**src/rtl/write_fifo_status_ctrl_if.sv**
```systemverilog
// Handshake bundle between the write-FIFO status controller and its surroundings
// (FIFO level and frame flags in, burst/tail requests and completion pulses out).
interface write_fifo_status_ctrl_if #(
  parameter int LSIZE = 9
);
  logic             enable;
  logic [9:0]       count;
  logic             fsync;
  logic             tail_status;
  logic             resp;
  logic             done;
  logic             burst_req;
  logic             tail_req;
  logic [LSIZE-1:0] req_len;
  logic             burst_done;
  logic             tail_done;
  logic             frame_done;
  logic             overflow;

  modport master (
    output enable, count, fsync, tail_status, resp, done,
    input  burst_req, tail_req, req_len, burst_done, tail_done, frame_done, overflow
  );

  modport slave (
    input  enable, count, fsync, tail_status, resp, done,
    output burst_req, tail_req, req_len, burst_done, tail_done, frame_done, overflow
  );
endinterface

```
**src/rtl/write_fifo_status_ctrl.sv**
```systemverilog
// Write-FIFO status controller: requests fixed bursts toward the AXI write master,
// one tail request per frame, and sequences the frame-start address reset.
module write_fifo_status_ctrl #(
  parameter int THRESHOLD = 128,
  parameter int FULL_LEN  = 256,
  parameter int LSIZE     = 9,
  parameter int RST_WAIT  = 31
) (
  input logic                   clock,
  input logic                   rst_n,
  write_fifo_status_ctrl_if.slave bus
);

  localparam logic [3:0] IDLE      = 4'd0;
  localparam logic [3:0] W_A_RST   = 4'd1;
  localparam logic [3:0] NEED_WR   = 4'd2;
  localparam logic [3:0] WAIT_DONE = 4'd3;
  localparam logic [3:0] WR_FSH    = 4'd4;
  localparam logic [3:0] WR_TAIL   = 4'd5;
  localparam logic [3:0] W_T_DONE  = 4'd6;
  localparam logic [3:0] TAIL_FSH  = 4'd7;
  localparam logic [3:0] FRAME_END = 4'd8;

  localparam int               RW        = $clog2(RST_WAIT + 2);
  localparam logic [RW-1:0]    RCNT_MAX  = RW'(RST_WAIT);
  localparam logic [9:0]       THR_CNT   = 10'(THRESHOLD);
  localparam logic [9:0]       FULL_CNT  = 10'(FULL_LEN);
  localparam logic [LSIZE-1:0] BURST_LEN = LSIZE'(THRESHOLD);

  logic [3:0]    cstate;
  logic [3:0]    nstate;
  logic [RW-1:0] rcnt;
  logic          trig_full;
  logic          trig_tail;
  logic          fsync_pend;
  logic          frame_issued;
  logic          enter_rst;

  // A pending frame start beats any new request; full bursts beat the tail.
  always_comb begin
    nstate = cstate;
    case (cstate)
      IDLE: begin
        if (bus.fsync || fsync_pend)
          nstate = W_A_RST;
        else if (trig_full)
          nstate = NEED_WR;
        else if (trig_tail && !frame_issued)
          nstate = (bus.count != 10'd0) ? WR_TAIL : FRAME_END;
      end
      W_A_RST:   if (!bus.fsync && (rcnt > RCNT_MAX)) nstate = IDLE;
      NEED_WR:   if (bus.resp) nstate = WAIT_DONE;
      WAIT_DONE: if (bus.done) nstate = WR_FSH;
      WR_FSH:    nstate = IDLE;
      WR_TAIL:   if (bus.resp) nstate = W_T_DONE;
      W_T_DONE:  if (bus.done) nstate = TAIL_FSH;
      TAIL_FSH:  nstate = FRAME_END;
      FRAME_END: nstate = IDLE;
      default:   nstate = IDLE;
    endcase
  end

  assign enter_rst = (nstate == W_A_RST) && (cstate != W_A_RST);

  always_ff @(posedge clock or negedge rst_n) begin
    if (!rst_n) begin
      cstate       <= IDLE;
      rcnt         <= '0;
      trig_full    <= 1'b0;
      trig_tail    <= 1'b0;
      fsync_pend   <= 1'b0;
      frame_issued <= 1'b0;
    end else begin
      cstate    <= nstate;
      trig_full <= bus.enable && (bus.count >= THR_CNT);
      trig_tail <= bus.enable && bus.tail_status && (bus.count < THR_CNT);

      if (enter_rst)
        rcnt <= '0;
      else if ((cstate == W_A_RST) && !bus.fsync)
        rcnt <= rcnt + 1'b1;

      // Frame starts seen mid-request are deferred until the controller is idle.
      if (enter_rst)
        fsync_pend <= 1'b0;
      else if (bus.fsync && (cstate != IDLE) && (cstate != W_A_RST))
        fsync_pend <= 1'b1;

      if (cstate == W_A_RST)
        frame_issued <= 1'b0;
      else if (cstate == FRAME_END)
        frame_issued <= 1'b1;
    end
  end

  // Outputs decode the next state so they line up with the state they belong to.
  always_ff @(posedge clock or negedge rst_n) begin
    if (!rst_n) begin
      bus.burst_req  <= 1'b0;
      bus.tail_req   <= 1'b0;
      bus.req_len    <= '0;
      bus.burst_done <= 1'b0;
      bus.tail_done  <= 1'b0;
      bus.frame_done <= 1'b0;
      bus.overflow   <= 1'b0;
    end else begin
      bus.burst_req  <= (nstate == NEED_WR);
      bus.tail_req   <= (nstate == WR_TAIL);
      bus.burst_done <= (nstate == WR_FSH);
      bus.tail_done  <= (nstate == TAIL_FSH);
      bus.frame_done <= (nstate == FRAME_END);

      if (nstate == NEED_WR)
        bus.req_len <= BURST_LEN;
      else if ((nstate == WR_TAIL) && (cstate != WR_TAIL))
        bus.req_len <= bus.count[LSIZE-1:0];

      if (enter_rst)
        bus.overflow <= 1'b0;
      else if (bus.enable && (bus.count >= FULL_CNT))
        bus.overflow <= 1'b1;
    end
  end

endmodule

```
**src/flat_wrapper.sv**
```systemverilog
// flat-port wrapper written by rule: the top's interface ports become plain ports
module write_fifo_status_ctrl_flat 
#(
  parameter int THRESHOLD = 128,
  parameter int FULL_LEN  = 256,
  parameter int LSIZE     = 9,
  parameter int RST_WAIT  = 31
)
  (clock, rst_n, bus_enable, bus_count, bus_fsync, bus_tail_status, bus_resp, bus_done, bus_burst_req, bus_tail_req, bus_req_len, bus_burst_done, bus_tail_done, bus_frame_done, bus_overflow);
  write_fifo_status_ctrl_if #(.LSIZE(LSIZE)) bus_i ();
  input logic clock;
  input logic rst_n;
  input wire logic [$bits(bus_i.enable)-1:0] bus_enable;
  input wire logic [$bits(bus_i.count)-1:0] bus_count;
  input wire logic [$bits(bus_i.fsync)-1:0] bus_fsync;
  input wire logic [$bits(bus_i.tail_status)-1:0] bus_tail_status;
  input wire logic [$bits(bus_i.resp)-1:0] bus_resp;
  input wire logic [$bits(bus_i.done)-1:0] bus_done;
  output wire logic [$bits(bus_i.burst_req)-1:0] bus_burst_req;
  output wire logic [$bits(bus_i.tail_req)-1:0] bus_tail_req;
  output wire logic [$bits(bus_i.req_len)-1:0] bus_req_len;
  output wire logic [$bits(bus_i.burst_done)-1:0] bus_burst_done;
  output wire logic [$bits(bus_i.tail_done)-1:0] bus_tail_done;
  output wire logic [$bits(bus_i.frame_done)-1:0] bus_frame_done;
  output wire logic [$bits(bus_i.overflow)-1:0] bus_overflow;
  assign bus_i.enable = bus_enable;
  assign bus_i.count = bus_count;
  assign bus_i.fsync = bus_fsync;
  assign bus_i.tail_status = bus_tail_status;
  assign bus_i.resp = bus_resp;
  assign bus_i.done = bus_done;
  assign bus_burst_req = bus_i.burst_req;
  assign bus_tail_req = bus_i.tail_req;
  assign bus_req_len = bus_i.req_len;
  assign bus_burst_done = bus_i.burst_done;
  assign bus_tail_done = bus_i.tail_done;
  assign bus_frame_done = bus_i.frame_done;
  assign bus_overflow = bus_i.overflow;
  write_fifo_status_ctrl #(.THRESHOLD(THRESHOLD), .FULL_LEN(FULL_LEN), .LSIZE(LSIZE), .RST_WAIT(RST_WAIT)) u_core (.clock(clock), .rst_n(rst_n), .bus(bus_i));
endmodule
```
**config.mk**
```make
export PLATFORM = ihp-sg13g2
export DESIGN_NAME = write_fifo_status_ctrl_flat
export DESIGN_NICKNAME = d
export VERILOG_FILES = /design/src/rtl/write_fifo_status_ctrl_if.sv /design/src/rtl/write_fifo_status_ctrl.sv /design/src/flat_wrapper.sv
export SDC_FILE = /design/constraint.sdc
export NUM_CORES = 1
export LEC_CHECK = 0
export BUFFER_PORTS_ARGS = -buffer_cell sg13g2_buf_2
export CORE_ASPECT_RATIO = 1.1
export CORE_MARGIN = 20
export CORE_UTILIZATION = 25
export CTS_CLUSTER_DIAMETER = 30
export DETAILED_ROUTE_END_ITERATION = 8
export PLACE_DENSITY = 0.54
export SLEW_MARGIN = 5
export SYNTH_ARGS = -nofsm -noshare
export SYNTH_HDL_FRONTEND = slang
export SYNTH_SLANG_ARGS = --single-unit
export TNS_END_PERCENT = 100
```
**constraint.sdc**
```tcl
create_clock -name clock -period 1.2 [get_ports clock]
set_input_delay 0.06 -clock clock [delete_from_list [all_inputs] [get_ports clock]]
set_output_delay 0.06 -clock clock [all_outputs]
set_load 0.01 [all_outputs]
```
==> metrics.md, run 1 <==
| Metric | Value |
|---|---|
| Status | `completed` |
| Final hold vios | `0` |
| Placed inst area | `2920 µm²` |
| Endpoint class of the critical path | `register` |
| Clock buffer depth | `2` |
| Commonest non-fill, non-tap cell in the layout | `buf_2` |
| Fin nets | `221` |
| Port Buffers | `31` |
| CP delay by family, top | `simple AND/OR/NAND/NOR gates` |
| Leakage | `399 nW` |
| Post-Syn Nets | `154` |
| # IOs | `32` |
| Tcrit/Tclk final | `98.9%` |
| Setup ws final | `0.0132 ns` |
| Share of layout cells above drive strength 1 | `24.3%` |
| Worst Path Buf+Inv | `2` |
| Vias in the first global route | `1196` |
| Initial core utilization | `26.6%` |
| CTS HTree Levels | `2` |
| Vias | `1110` |
| Dpl hpwl | `3720 µm` |
| CP max-delay cell | `dfrbpq_2` |
| Setup Crit Path Kind | `register to register` |
| Min-Delay Path Class | `primary input to register` |
| DR WL/cell | `23.1 µm` |
| Final worst path period need | `1.19 ns` |
| Initial antenna violation count | `0` |
| Clock transition at the registers of the reported paths | `0.05 ns` |
| Clk Latency, worst-skew pair | `0.20 ns` |
| Antenna Violating Nets Remaining | `0` |
| Congestion Overflow GR | `0` |
| TritonCTS clock tree | `done` |
| Max Slew Vio Count | `0` |
| Row count | `26` |
| Die width | `135 µm` |
| # diodes | `0` |
| Max-fanout violation count | `0` |
| Flops & latches, synth | `28` |
| Post-route cell area | `3100 µm²` |
| Register area share after synthesis | `55.6%` |
| Post-route DRC | `0` |
| CP Data Required Time | `1.29 ns` |
| Clock sink count | `28` |
| Avg Vias per Cell | `5.50` |
| FMAX | `0.843 GHz` |
| Maximum vdd drop | `7.96 mV` |
| Max Clock Skew | `0.00395 ns` |
| Final wirelength | `4670 µm` |
| RSZ-0062 raised after global routing | `yes` |
| Pre-CTS setup slack | `0.0100 ns` |
| YS warnings | `1` |
| Core Box Area | `9290 µm²` |
| # setup viols final | `0` |
| Area Growth Syn to Fin | `25.4%` |
| Crit path max fanout | `6` |
| Commonest cells after routing, fill and taps aside | `33 x buf_2, 27 x buf_1, 26 x dfrbpq_1, 13 x nor2_1, 10 x and2_1` |
| Die Area | `19400 µm²` |
| Root Buffer | `buf_4` |
| First-pass GRT wire length | `7470 µm` |
| Critical Path Start Type | `register` |
| Cts hold-fix bufs | `0` |
| Final estimated routing congestion in global placement | `0.552` |
| Worst-path cell chain | `or3_1 > nor3_2 > nand4_1 > buf_4 > buf_8 > mux2_1 > and2_1` |
| N_taps | `0` |
| Slew HR | `87.2%` |
| Slew @ Worst Pin | `0.322 ns` |
| Netlist Area Pre-Place | `2470 µm²` |
| Vert. Die Dim | `144 µm` |
| 1st-iter DRT viols | `19` |
| Syn Inst Count | `137` |
| Initial DRT Pass Iterations | `4` |
| GRT Total Usage | `3.46%` |
| Max-Cap Viols | `0` |
| Critical Path Max Stage Delay | `0.20 ns` |
| Cell variety after synth | `26` |
| Mean area per synthesized cell | `18.0 µm²` |
| Largest net degree at the start of global routing | `9` |
| Data arrival time of the critical path | `1.27 ns` |
| CTS Buf Count | `5` |
| Power Density | `991 nW/µm²` |
final cells by class:
class,instances,area (µm²)
clock buffers,5,72.6
fillers,628,6200
inverters,7,38.1
multi-input cells,97,1010
flip-flops and latches,28,1380
repair buffers,65,595
per-stage QoR:
stage / TNS [ns] / power [mW] / util (%) / hold slack [ns] / instances
6_report: 0 / 3.07 / 33.3 / 0.0236 / 202
3_3_place_gp: 0 / 2.68 / 31.5 / 0.228 / 188
3_5_place_dp: 0 / 2.68 / 31.5 / 0.232 / 188
4_1_cts: -0.00301 / 3.04 / 32.7 / 0.0199 / 199
5_1_grt: -0.335 / 3.25 / 33.3 / 0.0138 / 202
2_1_floorplan: 0 / 2.29 / - / 0.150 / 137
cells by family after synthesis:
family | after synthesis | synth area share [%]
flops | 28 | 55.6
buf+inv | 12 | 3.90
xor+xnor | 4 | 2.35
mux | 8 | 5.96
simple gates | 63 | 22.9
compound gates | 22 | 9.26
repair_timing:
action | CTS | global route
endpoints found under the setup margin | 4 | 12
setup buffers | 6 | 3
pin swaps | 1 | 7
resized for setup | 2 | 2
synthesized netlist by cell type, drive strengths merged:
cell | count | area (µm²)
dfrbpq | 28 | 1370
nor2 | 13 | 94.3
and2 | 10 | 90.7
nor3 | 10 | 98.0
mux2 | 8 | 147
a21oi | 7 | 63.5
inv | 7 | 38.1
nand3 | 7 | 63.5
nand2 | 6 | 43.5
o21ai | 6 | 54.4
a21o | 5 | 63.5
buf | 5 | 58.1
nor2b | 4 | 36.3
a22oi | 3 | 32.5
nand2b | 3 | 27.2
nand4 | 3 | 32.7
nor4 | 3 | 32.7
xor2 | 3 | 43.5
and3 | 2 | 25.4
a221oi | 1 | 14.5
or2 | 1 | 9.07
or3 | 1 | 12.7
xnor2 | 1 | 14.5
final timing paths:
check / start / end / slack, ns / cells after the start
setup reg to reg: u_core.cstate[2] / u_core.bus.req_len[8] / 0.01 / 7
setup / recovery: u_core.cstate[2] / u_core.bus.req_len[8] / 0.01 / 7
hold / removal: bus_tail_status / u_core.trig_tail / 0.02 / 2
min in group asynchronous: rst_n / u_core.trig_full / 0.10 / 1
max in group asynchronous: rst_n / u_core.bus.req_len[5] / 0.79 / 2
hold reg to reg: u_core.bus.overflow / u_core.bus.overflow / 0.30 / 2
sequential cells by signal, summed over array words and instances, names as in the netlist:
register / flops
u_core.fsync_pend: 1
u_core.trig_tail: 1
u_core.bus.burst_req: 1
u_core.bus.req_len: 9
u_core.trig_full: 1
u_core.cstate: 4
u_core.rcnt: 6
u_core.bus.overflow: 1
u_core.bus.tail_req: 1
u_core.bus.burst_done: 1
u_core.frame_issued: 1
u_core.bus.tail_done: 1
power breakdown:
part           switching, mW  internal [mW]
Clock                  0.191          0.154
Sequential             0.103           1.62
Combinational          0.487          0.511
layer usage:
layer / wire [µm] / global-route usage, % / vias up
Metal5: 0 / 0 / -
Metal3: 2290 / 6.34 / 8
Metal2: 2350 / 7.57 / 465
Metal1: - / - / 637
Metal4: 34 / 0 / 0
Note: power is estimated with default switching activity, not from simulation.
==> run 2, diff against run 1 <==
- RECOVER_POWER: default -> 25
==> run 2 against run 1 <==
Net effect: register-to-register slack hardly changed; setup slack about the same; maximum frequency hardly changed; wire length is essentially flat; sequential power about the same; hold slack hardly changed; sequential share of layout area about the same; sequential cell count unchanged; largest cell class unchanged.
==> metrics.md, run 2 (synthesized netlist as in run 1, its figures left out) <==
| Metric | Value |
|---|---|
| RSZ-0062 raised after global routing | `yes` |
| Metal3 wire length | `2300 µm` |
| Placed inst area | `2920 µm²` |
| Max Slew Vio Count | `0` |
| TritonCTS clock tree | `done` |
| # IOs | `32` |
| Largest reg by FF count | `u_core.bus.req_len` |
| Reg2reg end | `u_core.bus.req_len[8]` |
| Slew HR | `87.2%` |
| Die width | `135 µm` |
| Max Clock Skew | `0.00396 ns` |
| Crit path max fanout | `6` |
| Crit path from | `u_core.cstate[2]` |
| Antenna Violating Nets Remaining | `0` |
| FMAX | `0.843 GHz` |
| Final worst path period need | `1.19 ns` |
| Critical Path Max Stage Delay | `0.20 ns` |
| Crit path capture | `u_core.bus.req_len[8]` |
| Slew @ Worst Pin | `0.322 ns` |
| Clock buffer depth | `2` |
| GRT Total Usage | `3.46%` |
| Maximum vdd drop | `7.96 mV` |
| 1st-iter DRT viols | `19` |
| # diodes | `0` |
| Share of layout cells above drive strength 1 | `23.8%` |
| Row count | `26` |
| CTS HTree Levels | `2` |
| Final hold vios | `0` |
| Critical Path Stages | `7` |
| Setup Crit Path Kind | `register to register` |
| Clock sink count | `28` |
| Port Buffers | `31` |
| R2R cell count | `7` |
| Post-route DRC | `0` |
| Largest net degree at the start of global routing | `9` |
| Final core utilization | `33.3%` |
| Commonest cells after routing, fill and taps aside | `32 x buf_2, 28 x buf_1, 26 x dfrbpq_1, 13 x nor2_1, 10 x and2_1` |
| Initial core utilization | `26.6%` |
| RR Startpoint | `u_core.cstate[2]` |
| Clock transition at the registers of the reported paths | `0.05 ns` |
| Congestion Overflow GR | `0` |
| CP max-delay cell | `dfrbpq_2` |
| First-pass GRT wire length | `7470 µm` |
| Max reg flops | `9` |
| Critical Path Start Type | `register` |
| Tcrit/Tclk final | `98.9%` |
| Power Density | `991 nW/µm²` |
| Clk Latency, worst-skew pair | `0.20 ns` |
| CP delay by family, top | `simple AND/OR/NAND/NOR gates` |
| Core Box Area | `9290 µm²` |
| Die Area | `19400 µm²` |
| Post-route cell area | `3090 µm²` |
| # setup viols final | `0` |
| Commonest non-fill, non-tap cell in the layout | `buf_2` |
| Leakage | `399 nW` |
| Vert. Die Dim | `144 µm` |
| Metal4 Routed Length | `34 µm` |
| Data arrival time of the critical path | `1.27 ns` |
| Tot Pwr | `3.07 mW` |
| Initial antenna violation count | `0` |
| Top flop regs | `u_core.bus.req_len x9, u_core.rcnt x6, u_core.cstate x4` |
| Endpoint class of the critical path | `register` |
| CP Data Required Time | `1.29 ns` |
| N_taps | `0` |
| Dpl hpwl | `3720 µm` |
| Initial DRT Pass Iterations | `4` |
| Worst Path Buf+Inv | `2` |
| DR WL/cell | `23.1 µm` |
| R2R Setup Slk | `0.01 ns` |
| Root Buffer | `buf_4` |
| Setup_tns | `0 ns` |
| Min-Delay Path Class | `primary input to register` |
| Worst-path cell chain | `or3_1 > nor3_2 > nand4_1 > buf_4 > buf_8 > mux2_1 > and2_1` |
| Final estimated routing congestion in global placement | `0.552` |
| Hold slack | `0.0238 ns` |
| CTS Buf Count | `5` |
| Area Growth Syn to Fin | `25.4%` |
| Vias in the first global route | `1196` |
| Max-Cap Viols | `0` |
| Final wirelength | `4670 µm` |
| Max-fanout violation count | `0` |
| Vias | `1112` |
| DRT Metal2 WL | `2340 µm` |
| Fin nets | `221` |
| Status | `completed` |
| Avg Vias per Cell | `5.50` |
run 2: cell count changes in the layout (fill, tap and decap cells not counted):
cell   before  now
buf_1      27   28
buf_2      33   32
run 2: worst min path at each step:
| stage | startpoint | to | slack (ns) | depth (start not counted) |
|---|---|---|---|---|
| after floorplan | bus_enable | u_core.trig_full | 0.15 | 1 |
| after global placement | bus_tail_status | u_core.trig_tail | 0.23 | 2 |
| after detailed placement | bus_enable | u_core.trig_full | 0.23 | 2 |
| after CTS | bus_tail_status | u_core.trig_tail | 0.02 | 2 |
| after global routing | bus_tail_status | u_core.trig_tail | 0.01 | 2 |
| final | bus_tail_status | u_core.trig_tail | 0.02 | 2 |
run 2: repair_timing:
action	in CTS	in global routing
resized for setup	2	2
pin swaps	1	7
hold buffers	0	0
setup buffers	6	3
setup endpoints to repair	4	12
run 2: stage by stage:
stage	std cells	setup WS (ns)
after floorplan	137	0.0118
after global placement	188	0.0227
after detailed placement	188	0.0100
after CTS	199	-0.00301
after global routing	202	-0.0530
final	202	0.0135
run 2: worst reg2reg max path, stage by stage, from the launching register on:
cell	delay, ns
dfrbpq_2	0.20
or3_1	0.18
nor3_2	0.12
nand4_1	0.15
buf_4	0.13
buf_8	0.08
mux2_1	0.13
and2_1	0.08
run 2: area by class of cell:
type                    instances  area [µm²]
clock buffers                   5        72.6
multi-input cells              97        1010
fillers                       629        6200
inverters                       7        38.1
flip-flops and latches         28        1380
repair buffers                 65         593
run 2: where the power goes:
part	switching [mW]	internal [mW]
logic	0.487	0.511
clock network	0.191	0.154
registers	0.103	1.62
run 2: per-layer routing:
metal	share of wire, %	track usage, %
Metal5	0	0
Metal4	0.73	0
Metal3	49	6.34
Metal2	50	7.57
